==> config.mk <==
export PLATFORM = asap7
export DESIGN_NAME = serial_alu_flat
export DESIGN_NICKNAME = d
export VERILOG_FILES = /design/src/rtl/serial_alu_if.sv /design/src/rtl/serial_alu.sv /design/src/flat_wrapper.sv
export SDC_FILE = /design/constraint.sdc
export NUM_CORES = 1
export LEC_CHECK = 0
export ABC_CLOCK_PERIOD_IN_PS = 185
export BUFFER_PORTS_ARGS = -buffer_cell BUFx2_ASAP7_75t_R
export CORE_MARGIN = 1
export CORE_UTILIZATION = 38
export CORNER = BC
export CTS_BUF_LIST = BUFx8_ASAP7_75t_R BUFx16f_ASAP7_75t_R
export DETAILED_ROUTE_END_ITERATION = 8
export GPL_ROUTABILITY_DRIVEN = 0
export HOLD_SLACK_MARGIN = 15.0
export SLEW_MARGIN = 15
export SYNTH_ARGS = -nofsm -noshare
export SYNTH_HDL_FRONTEND = slang
export SYNTH_SLANG_ARGS = --single-unit
==> constraint.sdc <==
# times in ps, capacitances in fF
create_clock -name clk -period 185 [get_ports clk]
set_input_delay 27.75 -clock clk [delete_from_list [all_inputs] [get_ports clk]]
set_output_delay 27.75 -clock clk [all_outputs]
set_load 2 [all_outputs]
==> src/rtl/serial_alu_if.sv <==
// Start/done handshake and operand/result bundle for serial_alu.
// The requester drives the master side; the ALU implements the slave side.
interface serial_alu_if #(
  parameter int WIDTH = 8
);
  logic             start;
  logic [2:0]       op;
  logic [WIDTH-1:0] a;
  logic [WIDTH-1:0] b;
  logic             busy;
  logic             done;
  logic [WIDTH-1:0] result;
  logic             cout;
  logic             overflow;
  logic             zero;

  modport master (
    output start, op, a, b,
    input  busy, done, result, cout, overflow, zero
  );

  modport slave (
    input  start, op, a, b,
    output busy, done, result, cout, overflow, zero
  );
endinterface

==> src/rtl/serial_alu.sv <==
// Bit-serial ALU: one full-adder/gate slice processes a WIDTH-bit operand pair
// LSB first, one bit per clock, behind a start/busy/done handshake.
module serial_alu #(
  parameter int WIDTH = 8,
  parameter int CNT_W = $clog2(WIDTH)
) (
  input  logic           clk,
  input  logic           rst,
  serial_alu_if.slave    bus
);

  typedef enum logic [1:0] {
    S_IDLE,
    S_RUN,
    S_DONE
  } state_t;

  typedef enum logic [2:0] {
    OP_ADD  = 3'b000,
    OP_SUB  = 3'b001,
    OP_AND  = 3'b010,
    OP_OR   = 3'b011,
    OP_XOR  = 3'b100,
    OP_PASS = 3'b101
  } op_t;

  // Returns {carry_out, sum}.
  function automatic logic [1:0] fulladder_1(input logic x, input logic y, input logic ci);
    return {(x & y) | (x & ci) | (y & ci), x ^ y ^ ci};
  endfunction

  function automatic logic and_gate(input logic x, input logic y);
    return x & y;
  endfunction

  function automatic logic or_gate(input logic x, input logic y);
    return x | y;
  endfunction

  function automatic logic xor_gate(input logic x, input logic y);
    return x ^ y;
  endfunction

  // Codes 101..111 all collapse onto PASS_A.
  function automatic op_t decode_op(input logic [2:0] code);
    case (code)
      3'b000:  return OP_ADD;
      3'b001:  return OP_SUB;
      3'b010:  return OP_AND;
      3'b011:  return OP_OR;
      3'b100:  return OP_XOR;
      default: return OP_PASS;
    endcase
  endfunction

  state_t           state_q, state_d;
  op_t              op_q, op_d;
  logic [CNT_W-1:0] cnt_q, cnt_d;
  logic [WIDTH-1:0] a_q, a_d;
  logic [WIDTH-1:0] b_q, b_d;
  logic [WIDTH-2:0] sh_q, sh_d;
  logic             carry_q, carry_d;
  logic [WIDTH-1:0] result_q, result_d;
  logic             cout_q, cout_d;
  logic             ovf_q, ovf_d;
  logic             zero_q, zero_d;
  logic             busy_q, busy_d;
  logic             done_q, done_d;

  logic             b_bit;
  logic             fa_sum;
  logic             fa_co;
  logic             is_arith;
  logic             res_bit;
  logic [WIDTH-1:0] final_res;

  // Single bit slice; SUB is a + ~b with the carry register preloaded to 1.
  always_comb begin
    // NOTE: every always_comb output gets a default first, so no path can infer a latch.
    res_bit  = a_q[0];
    is_arith = (op_q == OP_ADD) || (op_q == OP_SUB);
    b_bit    = (op_q == OP_SUB) ? ~b_q[0] : b_q[0];
    {fa_co, fa_sum} = fulladder_1(a_q[0], b_bit, carry_q);
    case (op_q)
      OP_ADD, OP_SUB: res_bit = fa_sum;
      OP_AND:         res_bit = and_gate(a_q[0], b_q[0]);
      OP_OR:          res_bit = or_gate(a_q[0], b_q[0]);
      OP_XOR:         res_bit = xor_gate(a_q[0], b_q[0]);
      default:        res_bit = a_q[0];
    endcase
    final_res = {res_bit, sh_q};
  end

  always_comb begin
    state_d  = state_q;
    op_d     = op_q;
    cnt_d    = cnt_q;
    a_d      = a_q;
    b_d      = b_q;
    sh_d     = sh_q;
    carry_d  = carry_q;
    result_d = result_q;
    cout_d   = cout_q;
    ovf_d    = ovf_q;
    zero_d   = zero_q;
    busy_d   = 1'b0;
    done_d   = 1'b0;

    case (state_q)
      // The DONE cycle accepts a new start like IDLE, giving a WIDTH+1 issue interval.
      S_IDLE, S_DONE: begin
        state_d = S_IDLE;
        if (bus.start) begin
          state_d = S_RUN;
          op_d    = decode_op(bus.op);
          a_d     = bus.a;
          b_d     = bus.b;
          cnt_d   = '0;
          carry_d = (decode_op(bus.op) == OP_SUB);
          busy_d  = 1'b1;
        end
      end
      S_RUN: begin
        a_d     = a_q >> 1;
        b_d     = b_q >> 1;
        sh_d    = (WIDTH-1)'({res_bit, sh_q} >> 1);
        carry_d = is_arith ? fa_co : carry_q;
        if (cnt_q == CNT_W'(WIDTH - 1)) begin
          state_d  = S_DONE;
          done_d   = 1'b1;
          result_d = final_res;
          cout_d   = is_arith & fa_co;
          ovf_d    = is_arith & (carry_q ^ fa_co);
          zero_d   = (final_res == '0);
        end else begin
          cnt_d  = cnt_q + CNT_W'(1);
          busy_d = 1'b1;
        end
      end
      default: state_d = S_IDLE;
    endcase
  end

  // NOTE: sequential state uses non-blocking (<=) so all registers update together at the edge.
  always_ff @(posedge clk or posedge rst) begin
    if (rst) begin
      state_q  <= S_IDLE;
      op_q     <= OP_ADD;
      cnt_q    <= '0;
      a_q      <= '0;
      b_q      <= '0;
      sh_q     <= '0;
      carry_q  <= 1'b0;
      result_q <= '0;
      cout_q   <= 1'b0;
      ovf_q    <= 1'b0;
      zero_q   <= 1'b0;
      busy_q   <= 1'b0;
      done_q   <= 1'b0;
    end else begin
      state_q  <= state_d;
      op_q     <= op_d;
      cnt_q    <= cnt_d;
      a_q      <= a_d;
      b_q      <= b_d;
      sh_q     <= sh_d;
      carry_q  <= carry_d;
      result_q <= result_d;
      cout_q   <= cout_d;
      ovf_q    <= ovf_d;
      zero_q   <= zero_d;
      busy_q   <= busy_d;
      done_q   <= done_d;
    end
  end

  assign bus.busy     = busy_q;
  assign bus.done     = done_q;
  assign bus.result   = result_q;
  assign bus.cout     = cout_q;
  assign bus.overflow = ovf_q;
  assign bus.zero     = zero_q;

endmodule

==> src/flat_wrapper.sv <==
// flat-port wrapper written by rule: the top's interface ports become plain ports
module serial_alu_flat 
#(
  parameter int WIDTH = 8,
  parameter int CNT_W = $clog2(WIDTH)
)
  (clk, rst, bus_start, bus_op, bus_a, bus_b, bus_busy, bus_done, bus_result, bus_cout, bus_overflow, bus_zero);
  serial_alu_if #(.WIDTH(WIDTH)) bus_i ();
  input  logic clk;
  input  logic rst;
  input wire logic [$bits(bus_i.start)-1:0] bus_start;
  input wire logic [$bits(bus_i.op)-1:0] bus_op;
  input wire logic [$bits(bus_i.a)-1:0] bus_a;
  input wire logic [$bits(bus_i.b)-1:0] bus_b;
  output wire logic [$bits(bus_i.busy)-1:0] bus_busy;
  output wire logic [$bits(bus_i.done)-1:0] bus_done;
  output wire logic [$bits(bus_i.result)-1:0] bus_result;
  output wire logic [$bits(bus_i.cout)-1:0] bus_cout;
  output wire logic [$bits(bus_i.overflow)-1:0] bus_overflow;
  output wire logic [$bits(bus_i.zero)-1:0] bus_zero;
  assign bus_i.start = bus_start;
  assign bus_i.op = bus_op;
  assign bus_i.a = bus_a;
  assign bus_i.b = bus_b;
  assign bus_busy = bus_i.busy;
  assign bus_done = bus_i.done;
  assign bus_result = bus_i.result;
  assign bus_cout = bus_i.cout;
  assign bus_overflow = bus_i.overflow;
  assign bus_zero = bus_i.zero;
  serial_alu #(.WIDTH(WIDTH), .CNT_W(CNT_W)) u_core (.clk(clk), .rst(rst), .bus(bus_i));
endmodule
==> results.txt, run 1 <==
----------------------------------------------------
[Finish]
  Antenna cell count ... 0
  Synthesis-to-finish area growth ... 29.76%
  Register cell area after layout ... ~17 um^2
  Combined area of the multi-input logic cells ... roughly 12 um^2
  Final nets ... about 330
  Share of the core filled with cells ... 0.5081
  Most common library cell in the layout ignoring fill and taps ... BUFx2_ASAP7_75t_R
  Fraction of final layout cells with drive strength greater than 1 ... 0.3516
  Most frequent cells in the layout ... BUFx2_ASAP7_75t_R (49), DFFASRHQNx1_ASAP7_75t_R (45), TIEHIx1_ASAP7_75t_R (45), INVx1_ASAP7_75t_R (32)
  Post-layout instance area ... about 41 um^2
  Count of fill cells added during filler insertion ... 429

[Critical path]
  Launching instance or port of the critical path ... u_core.op_q[1]
  Critical path's top delay family ... flip-flops
  Capturing element type of the critical path ... register
  Number of buffers and inverters on the critical path ... 0
  Arrival time at the worst endpoint ... 219 ps
  Worst Reg2Reg Path Length in Cells ... 8
  Worst setup SP type ... register
  Start of the worst register-to-register path ... u_core.op_q[1]
  Slowest cell on the critical path ... DFFASRHQNx1_ASAP7_75t_R
  Required time worst endpoint ... approximately 210 ps
  Crit path capture ... u_core.sh_q[6]
  Cell chain of the critical path ... NAND2x2 -> NOR2x1 -> XNOR2x2 -> FAx1 -> NAND2x1 -> AO21x1 -> AND2x2 -> AOI22x1
  FF-to-FF End ... u_core.sh_q[6]
  Type of the setup path with the least slack ... reg2reg
  Logic depth of the worst path, buffers included ... 8
  Worst reg2reg setup slack ... -11 ps
  Slowest stage delay, CP ... approximately 49 ps
  Critical path fanouts, max ... 3

[Place]
  DP HPWL ... between 300 and 400 um
  Post-Place Worst Slack ... -10.36 ps
  Cell Area, Placed ... between 30 and 40 um^2
  Count of buffers from port buffering ... 34

[Job]
  Number of max-cap violations ... 0

[Timing]
  Max_slew headroom ... 0.6682
  Setup repair after global routing missed its margin ... true
  Worst setup slack after layout ... -10.78 ps
  Slew at the pin with the worst max-slew slack ... approximately 110 ps
  Final Hold Viols ... 0
  Achievable Freq ... approximately 5 GHz
  Final worst path period share ... 1.058
  Post-layout minimum cycle time ... between 150 and 200 ps
  Final-report max-slew violation count ... 0
  Clk_skew ... just over 2 ps
  Final number of setup-violating endpoints ... 4
  Final-layout worst hold slack ... ~16 ps

[Synth]
  Part of the Yosys area used for sequential elements ... 0.5389
  Number of synthesized register bits ... 45
  Netlist area before placement ... between 30 and 40 um^2
  Biggest area contributors in the synthesized netlist ... DFFASRHQNx1_ASAP7_75t_R (54%), NAND2x1_ASAP7_75t_R (4.7%), INVx1_ASAP7_75t_R (4.4%)
  Number of distinct library cells after synthesis ... 31
  Number of instances in the synthesized netlist ... 203
  Area share of the largest cell type after synthesis ... 0.5389
  Number of synthesis warnings ... 1
  Per-instance average area after synthesis ... around 0.16 um^2
  Cell taking the most area after synthesis ... DFFASRHQNx1_ASAP7_75t_R

[Worst hold path]
  Number of cells on the worst hold path ... 3
  Class of the worst hold path ... in2reg

[Global route]
  Global-route congestion overflow total ... 0
  M3 Track Usage GR ... 0.1095
  Number of global-route vias before repair ... 2,058
  M4 capacity usage during global routing ... 0.02319
  First-pass GRT wire length ... 922 um
  Pin count of the biggest net entering global routing ... between 40 and 50
  Busiest metal layer after global routing ... M2
  Overall routing resource usage ... 0.05633
  M2 Resource Use GR ... 0.1277

[Clock tree]
  CTS clk-pin slew, worst paths ... ~13 ps
  Level count of the clock H-tree ... 2
  # clock sinks ... 45
  Maximum clock path buffer count ... 2
  Number of gates resized after CTS ... 0
  CTS tree ... done
  Root buffer selected by CTS ... BUFx8_ASAP7_75t_R
  Number of buffers inserted during clock tree synthesis ... 5
  Clock latency on the worst-skew pair ... 37 ps

[Detailed routing]
  Post-route antenna net violation count ... 0
  Vias per inst ... ~5.8
  Number of DRC violations after detailed routing ... 0
  Number of DRC violations after detailed-routing iteration 0 ... between 70 and 80
  Total length of routed wires ... between 500 and 600 um
  Post-detailed-route wirelength per cell ... 1.399 um
  DR vias ... ~2,200
  Iteration count of the initial detailed-routing pass ... 4

[Power and ir drop]
  Power per unit of standard cell area ... roughly 48,000 mW/mm^2
  Maximum vdd ir drop ... between 10 and 15 mV
  Static Leak ... approximately 19 nW

[Floorplan]
  Starting utilization of the core area ... 0.3916
  Die boundary width ... around 11 um
  Num rows ... 33
  Ports ... 35
  Area of the die ... between 100 and 150 um^2
  Die extent in y ... about 11 um
  Std-Cell Core Area ... just over 80 um^2

[Outcome]
  Failing checks ... setup timing
  Run status ... complete, but fails checks

----------------------------------------------------
[cell usage after synthesis]
cell type	number
OA31x2_ASAP7_75t_R	1
NOR2x1_ASAP7_75t_R	3
OR3x2_ASAP7_75t_R	1
BUFx3_ASAP7_75t_R	1
AO221x1_ASAP7_75t_R	1
TIEHIx1_ASAP7_75t_R	1
AO32x1_ASAP7_75t_R	11
AOI211x1_ASAP7_75t_R	1
AND4x1_ASAP7_75t_R	4
AO31x2_ASAP7_75t_R	2
AND3x1_ASAP7_75t_R	6
OAI22x1_ASAP7_75t_R	1
BUFx2_ASAP7_75t_R	10
AND5x2_ASAP7_75t_R	1
NAND2x1_ASAP7_75t_R	17
OR3x1_ASAP7_75t_R	6
INVx5_ASAP7_75t_R	1
AO21x1_ASAP7_75t_R	15
OR2x2_ASAP7_75t_R	3
OAI21x1_ASAP7_75t_R	1
OA21x2_ASAP7_75t_R	9
INVx1_ASAP7_75t_R	32
INVx2_ASAP7_75t_R	1
XNOR2x2_ASAP7_75t_R	3
DFFASRHQNx1_ASAP7_75t_R	45
FAx1_ASAP7_75t_R	1
AOI22x1_ASAP7_75t_R	2
AOI21x1_ASAP7_75t_R	11
AO32x2_ASAP7_75t_R	1
OA211x2_ASAP7_75t_R	6
AND2x2_ASAP7_75t_R	5
[flip-flops by register name, summed over array words and instances (netlist names)]
register / flops
u_core.op_q: 3
u_core.bus.result: 8
u_core.b_q: 8
u_core.bus.done: 1
u_core.sh_q: 7
u_core.carry_q: 1
u_core.bus.cout: 1
u_core.bus.overflow: 1
u_core.cnt_q: 3
u_core.state_q: 2
u_core.bus.zero: 1
u_core.a_q: 8
u_core.bus.busy: 1
[logic make-up after synthesis]
| group | synth area share |
|---|---|
| AO/OA/AOI/OAI | 0.2271 |
| AND/OR/NAND/NOR | 0.1359 |
| buffers and inverters | 0.07508 |
| flip-flops | 0.5389 |
| XOR/XNOR | 0.01520 |
| adder cells (fa/ha/maj) | 0.006449 |
| other | 0.001382 |
[metrics by stage]
| stage | total power [mW] | setup TNS (ps) | instances |
|---|---|---|---|
| after floorplan | 1.501 | -63.23 | 247 |
| after global placement | 1.670 | -25.23 | 352 |
| after detailed placement | 1.676 | -29.74 | 352 |
| after CTS | 1.964 | -32.99 | 375 |
| after global routing | 2.033 | -59.20 | 376 |
| final | 1.961 | -33.44 | 376 |
[how the worst min path moves through the flow]
| stage | from | end |
|---|---|---|
| after floorplan | bus_op[2] | u_core.op_q[1] |
| after global placement | u_core.b_q[5] | u_core.b_q[4] |
| after detailed placement | u_core.b_q[5] | u_core.b_q[4] |
| after CTS | bus_b[0] | u_core.b_q[0] |
| after global routing | bus_a[0] | u_core.a_q[0] |
| final | bus_b[0] | u_core.b_q[0] |
[layout make-up]
| cell class | instances | area share |
|---|---|---|
| well taps | 66 | 0.04686 |
| clock buffers | 6 | 0.02556 |
| repair buffers | 66 | 0.1246 |
| flip-flops and latches | 45 | 0.4153 |
| clock inverters | 2 | 0.003905 |
| inverters | 34 | 0.03798 |
| tie cells | 45 | 0.04792 |
| multi-input cells | 112 | 0.2978 |
[per-layer routing]
layer | wire (um) | vias to the layer above
M1 | - | 852
M2 | 216 | 1211
M3 | 246 | 95
M4 | 48 | 17
M5 | 14 | 0
M6 | 0 | 0
M7 | 0 | -
[tightest hold or removal path, cell delays in order]
cell	delay, ps
BUFx2_ASAP7_75t_R	11
AO32x1_ASAP7_75t_R	13
AO21x1_ASAP7_75t_R	13
[what timing repair did]
| action | 4_1_cts | 5_1_grt |
|---|---|---|
| endpoints found under the setup margin | 4 | 6 |
| pin swaps | 2 | 0 |
| setup buffers | 0 | 1 |
| hold endpoints to repair | 12 | 0 |
| hold buffers | 15 | 0 |
[power breakdown]
group | leakage [nW] | internal (mW) | switching [mW]
clock | 1.03 | 0.153 | 0.129
combinational | 12.7 | 0.488 | 0.461
sequential | 5.26 | 0.608 | 0.122
total | 19.0 | 1.25 | 0.712
(Power assumes the default switching activity.)
==> inputs of run 2 (changes only) <==
- PLACE_DENSITY: default -> 0.64
- SETUP_SLACK_MARGIN: default -> 50.0
==> run 2 against run 1 <==
The run still ends with setup timing unresolved; critical path depth unchanged; hold slack improved by 0.13 ps; count of clock-buffer cells in the layout is the same; flip-flop and latch count stayed put; final area increased by 7.2%.
==> results.txt, run 2 (synthesis results as in run 1) <==
----------------------------------------------------
[Power and ir drop]
  Internal power ... 1.353 mW
  Power share of the combinational group ... 0.527
  Power per unit of standard cell area ... approximately 48,000 mW/mm^2
  Power share of the clock group ... 0.132
  Switching fraction of total power ... 0.3637
  NetSw ... 773.1 uW
  Register share of total power ... 0.341
  Static Leak ... approximately 22 nW
  Total power ... between 2 and 2.5 mW
  Maximum vdd ir drop ... 11.16 mV

[Clock tree]
  CTS clk-pin slew, worst paths ... 14 ps
  CTS tree ... done
  Clock latency on the worst-skew pair ... ~37 ps
  Maximum clock path buffer count ... 2
  # clock sinks ... 45
  Number of buffers inserted during clock tree synthesis ... 5
  Root buffer selected by CTS ... BUFx8_ASAP7_75t_R
  Level count of the clock H-tree ... 2

[Detailed routing]
  DR vias ... about 2,300
  Post-route antenna net violation count ... 0
  Number of DRC violations after detailed-routing iteration 0 ... 63
  Number of DRC violations after detailed routing ... 0
  Iteration count of the initial detailed-routing pass ... 3
  Vias per inst ... a little under 6
  Total length of routed wires ... around 600 um
  Post-detailed-route wirelength per cell ... between 1.5 and 2 um

[Floorplan]
  Area of the die ... roughly 120 um^2
  Die boundary width ... between 10 and 15 um
  Die extent in y ... 11.13 um
  Ports ... 35
  Num rows ... 33
  Std-Cell Core Area ... around 80 um^2
  Starting utilization of the core area ... 0.3916

[Outcome]
  Failing checks ... setup timing
  Run status ... complete, but fails checks

[Timing]
  Final Hold Viols ... 0
  Sum Neg Setup Slack ... -42.06 ps
  Achievable Freq ... 5.052 GHz
  Max_slew headroom ... 0.8105
  Final-report max-slew violation count ... 0
  Worst setup slack after layout ... -12.94 ps
  Post-layout minimum cycle time ... slightly below 200 ps
  Final number of setup-violating endpoints ... 4
  Setup repair after global routing missed its margin ... true
  Final-layout worst hold slack ... about 16 ps
  Slew at the pin with the worst max-slew slack ... around 60 ps
  Clk_skew ... between 1.5 and 2 ps
  Final worst path period share ... 1.070

[Finish]
  Share of the core filled with cells ... 0.5446
  Most frequent cells in the layout ... BUFx2_ASAP7_75t_R (49), DFFASRHQNx1_ASAP7_75t_R (45), TIEHIx1_ASAP7_75t_R (45), INVx1_ASAP7_75t_R (30), BUFx3_ASAP7_75t_R (21)
  Most common library cell in the layout ignoring fill and taps ... BUFx2_ASAP7_75t_R
  Final instance count without filler cells ... 395
  Post-layout instance area ... ~44 um^2
  Fraction of final layout cells with drive strength greater than 1 ... 0.4103
  Final nets ... roughly 350
  Antenna cell count ... 0
  Synthesis-to-finish area growth ... 39.06%

[Critical path]
  FF-to-FF End ... u_core.bus.result[7]
  Critical path fanouts, max ... 3
  Worst reg2reg setup slack ... -13 ps
  Worst setup SP type ... register
  Required time worst endpoint ... about 210 ps
  Arrival time at the worst endpoint ... around 220 ps
  Number of buffers and inverters on the critical path ... 0
  Cell chain of the critical path ... NAND2x2 -> NOR2x1 -> XNOR2x2 -> FAx1 -> NAND2x1 -> AO21x1 -> AND2x2 -> AOI22x1
  Start of the worst register-to-register path ... u_core.op_q[1]
  Type of the setup path with the least slack ... reg2reg
  Critical path's top delay family ... flip-flops
  Worst Reg2Reg Path Length in Cells ... 8
  Capturing element type of the critical path ... register
  Slowest stage delay, CP ... 49 ps
  Slowest cell on the critical path ... DFFASRHQNx1_ASAP7_75t_R

[Global route]
  Pin count of the biggest net entering global routing ... 46
  Number of global-route vias before repair ... approximately 2,200
  Overall routing resource usage ... 0.06342
  Global-route congestion overflow total ... 0
  First-pass GRT wire length ... around 1.0 mm

[Worst hold path]
  Capture endpoint of the worst hold path ... u_core.b_q[0]
  Number of cells on the worst hold path ... 3
  Class of the worst hold path ... in2reg
  Startpoint of the worst hold path ... bus_b[0]

[Place]
  Post-Place Worst Slack ... -12.23 ps
  Count of buffers from port buffering ... 34
  DP HPWL ... about 380 um
  Cell Area, Placed ... about 39 um^2
  Placed cell count ... between 300 and 400

[Job]
  Number of max-cap violations ... 0

----------------------------------------------------
-- run 2: cell count changes in the layout (fill, tap and decap cells not counted), sizes merged --
cell   delta
NAND2     +1
AND2      +3
INV       +2
BUF      +13
-- run 2: worst max path at each step --
stage | from | to | slack [ps] | cells after the start
floorplan | u_core.op_q[1] | u_core.sh_q[6] | -17 | 9
global placement | u_core.op_q[2] | u_core.sh_q[6] | -9 | 8
detailed placement | u_core.op_q[2] | u_core.sh_q[6] | -12 | 8
CTS | u_core.op_q[2] | u_core.sh_q[6] | -12 | 8
global route | u_core.op_q[2] | u_core.sh_q[6] | -21 | 8
finish | u_core.op_q[1] | u_core.bus.result[7] | -13 | 8
-- run 2: power groups by stage --
stage          Combinational (mW)  Sequential (mW)  Clock [mW]
2_1_floorplan               0.814            0.729           0
3_3_place_gp                0.942            0.733           0
3_5_place_dp                0.948            0.736           0
4_1_cts                      1.08            0.726       0.284
5_1_grt                      1.17            0.735       0.293
6_report                     1.12            0.725       0.281
-- run 2: worst register-to-register path, stage delays in order (launching register included) --
cell	delay [ps]
DFFASRHQNx1_ASAP7_75t_R	49
NAND2x2_ASAP7_75t_R	15
NOR2x1_ASAP7_75t_R	9
XNOR2x2_ASAP7_75t_R	23
FAx1_ASAP7_75t_R	35
NAND2x1_ASAP7_75t_R	9
AO21x1_ASAP7_75t_R	19
AND2x2_ASAP7_75t_R	18
AOI22x1_ASAP7_75t_R	9
-- run 2: layer usage --
metal  global-route usage  wire, um  vias up
M1                      -         -      894
M4                0.02515        73       14
M3                 0.1283       300      141
M6                      0         0        0
M5                0.01560        10        0
M2                 0.1403       215     1239
M7                      0         0        -
-- run 2: layout make-up --
class	instances	area (um^2)
fill	422	36.81
sequential	45	17.06
multi-input combinational	116	13.25
timing repair buffer	79	6.809
tie	45	1.968
tap	66	1.925
inverter	34	1.648
clock buffer	6	1.050
clock inverter	2	0.1604
timing repair inverter	2	0.1458
-- run 2: repair_timing --
action                     4_1_cts  5_1_grt
setup endpoints to repair       43       43
pin swaps                       20       21
hold buffers                    13        1
gates resized for setup         21        5
gates cloned                     7        0
hold endpoints to repair        26        1
setup buffers                    9        6
==> inputs of run 3 (changes only) <==
- CORE_MARGIN: 1 -> 1.2
- CORE_UTILIZATION: 38 -> 44
- PLACE_DENSITY: 0.64 -> 0.71
==> run 3 against run 2 <==
Wire length grew 6.2%; non-clock buffer count grew 10; die area decreased by 4.4%; flip-flop and latch count unchanged; power rose by 5.7%; clock power is 3% lower; via count grew 2.5%; first-iteration DRC count shrank 7.9%; register-to-register slack worse by 2 ps; sequential share of layout area fell by 1.0 points; critical endpoint is now u_core.sh_q[6]; hold slack got worse by 4.4 ps; the flow still finishes with violations (setup timing).
==> results.txt, run 3 (synthesis results as in run 1) <==
----------------------------------------------------
[Outcome]
  Run status ... complete, but fails checks
  Failing checks ... setup timing

[Finish]
  Post-layout instance area ... about 45 um^2
  Final instance count without filler cells ... 398
  Most frequent cells in the layout ... BUFx2_ASAP7_75t_R (47), DFFASRHQNx1_ASAP7_75t_R (45), TIEHIx1_ASAP7_75t_R (45), INVx1_ASAP7_75t_R (31), BUFx3_ASAP7_75t_R (26)
  Fraction of final layout cells with drive strength greater than 1 ... 0.4112
  Antenna cell count ... 0
  Synthesis-to-finish area growth ... 42.88%
  Most common library cell in the layout ignoring fill and taps ... BUFx2_ASAP7_75t_R
  Final nets ... 360

[Timing]
  Post-layout minimum cycle time ... about 200 ps
  Final worst path period share ... 1.080
  Clk_skew ... ~2.2 ps
  Worst setup slack after layout ... -14.78 ps
  Final-report max-slew violation count ... 0
  Achievable Freq ... between 5 and 6 GHz
  Slew at the pin with the worst max-slew slack ... about 130 ps
  Final Hold Viols ... 0
  Final-layout worst hold slack ... 11.43 ps
  Final number of setup-violating endpoints ... 4
  Sum Neg Setup Slack ... -48.81 ps
  Max_slew headroom ... 0.6026
  Setup repair after global routing missed its margin ... true

[Global route]
  Number of global-route vias before repair ... 2,246
  Global-route congestion overflow total ... 0
  Overall routing resource usage ... 0.06683
  Pin count of the biggest net entering global routing ... 46
  First-pass GRT wire length ... between 1 and 1.5 mm

[Power and ir drop]
  Total power ... 2.247 mW
  Power per unit of standard cell area ... ~50,000 mW/mm^2
  Static Leak ... 24.05 nW
  Maximum vdd ir drop ... roughly 11 mV

[Floorplan]
  Std-Cell Core Area ... 68.23 um^2
  Starting utilization of the core area ... 0.4639
  Ports ... 35
  Die extent in y ... 10.88 um
  Die boundary width ... ~11 um
  Area of the die ... ~120 um^2
  Num rows ... 30

[Clock tree]
  Clock latency on the worst-skew pair ... approximately 37 ps
  Level count of the clock H-tree ... 2
  Number of buffers inserted during clock tree synthesis ... 5
  CTS tree ... done
  CTS clk-pin slew, worst paths ... about 13 ps
  Maximum clock path buffer count ... 2
  Root buffer selected by CTS ... BUFx8_ASAP7_75t_R
  # clock sinks ... 45

[Critical path]
  Cell chain of the critical path ... NAND2x2 -> NOR2x1 -> XNOR2x2 -> FAx1 -> NAND2x1 -> AO21x1 -> AND2x2 -> AOI22x1
  Slowest cell on the critical path ... DFFASRHQNx1_ASAP7_75t_R
  Arrival time at the worst endpoint ... approximately 220 ps
  Critical path fanouts, max ... 3
  Slowest stage delay, CP ... 49 ps
  Capturing element type of the critical path ... register
  Worst setup SP type ... register
  Type of the setup path with the least slack ... reg2reg
  Required time worst endpoint ... just over 200 ps

[Detailed routing]
  Total length of routed wires ... 637 um
  DR vias ... roughly 2,300
  Post-detailed-route wirelength per cell ... between 1.5 and 2 um
  Detail Route M4 WL ... around 50 um
  Post-route antenna net violation count ... 0
  Sum of routed wire segments on M2 ... between 200 and 250 um
  M3 WL post-DR ... roughly 330 um
  Number of DRC violations after detailed-routing iteration 0 ... between 50 and 60
  Vias per inst ... a little under 6
  Iteration count of the initial detailed-routing pass ... 4
  Number of DRC violations after detailed routing ... 0

[Place]
  Count of buffers from port buffering ... 34
  Cell Area, Placed ... roughly 39 um^2
  DP HPWL ... between 300 and 400 um
  Placed cell count ... 346

[Worst hold path]
  Class of the worst hold path ... in2async

[Job]
  Number of max-cap violations ... 0

----------------------------------------------------
run 3: cell types whose count changed in the layout (fill, tap and decap cells not counted), moves of 2 or more:
cell	change
BUFx2_ASAP7_75t_R	-2
BUFx3_ASAP7_75t_R	+5
NAND2x1_ASAP7_75t_R	+4
INVx2_ASAP7_75t_R	-2
BUFx12f_ASAP7_75t_R	+3
NAND2x2_ASAP7_75t_R	-4
BUFx6f_ASAP7_75t_R	+4
run 3: final timing paths:
path,startpoint,endpoint,slack (ps),cells after the start
setup / recovery,u_core.op_q[2],u_core.sh_q[6],-15,8
hold / removal,rst,u_core.carry_q,11,3
setup reg to reg,u_core.op_q[2],u_core.sh_q[6],-15,8
hold reg to reg,u_core.b_q[6],u_core.b_q[5],39,1
max in group asynchronous,rst,u_core.b_q[5],135,3
min in group clk,bus_b[0],u_core.b_q[0],17,3
run 3: power by group:
part	switching [mW]	internal [mW]	leakage, nW
sequential	0.117	0.608	5.26
combinational	0.554	0.695	17.8
clock	0.122	0.151	0.978
run 3: cell type report:
class	count	area, um^2
tie cells	45	1.968
well taps	60	1.750
inverters	34	1.648
clock inverters	2	0.1166
flip-flops and latches	45	17.06
clock buffers	6	1.050
fillers	344	23.01
multi-input cells	117	13.17
repair buffers	89	8.471
run 3: what timing repair did:
item | 4_1_cts | 5_1_grt
resized for setup | 26 | 8
setup buffers | 11 | 13
hold buffers | 13 | 0
gates cloned | 6 | 1
endpoints found under the setup margin | 42 | 44
hold endpoints to repair | 12 | 0
pin swaps | 20 | 24
run 3: routing by layer:
| layer | track usage | vias up | share of wire |
|---|---|---|---|
| M5 | 0.01995 | 2 | 0.035 |
| M7 | 0 | - | 0 |
| M3 | 0.1415 | 113 | 0.52 |
| M4 | 0.02161 | 21 | 0.078 |
| M6 | 0 | 0 | 0 |
| M2 | 0.1410 | 1297 | 0.37 |
| M1 | - | 913 | - |
run 3: metrics by stage:
| step | util | worst slack, ps |
|---|---|---|
| floorplan | - | -16.85 |
| global placement | 0.5665 | -8.688 |
| detailed placement | 0.5665 | -12.18 |
| CTS | 0.6400 | -13.51 |
| global route | 0.6628 | -23.78 |
| finish | 0.6628 | -14.78 |
run 3: worst max-delay path: cells and delay by family (launching register included):
family	cells	cell delay, ps
fa+ha+maj	1	35
compound gates	2	29
flops	1	49
xor+xnor	1	24
simple gates	4	49
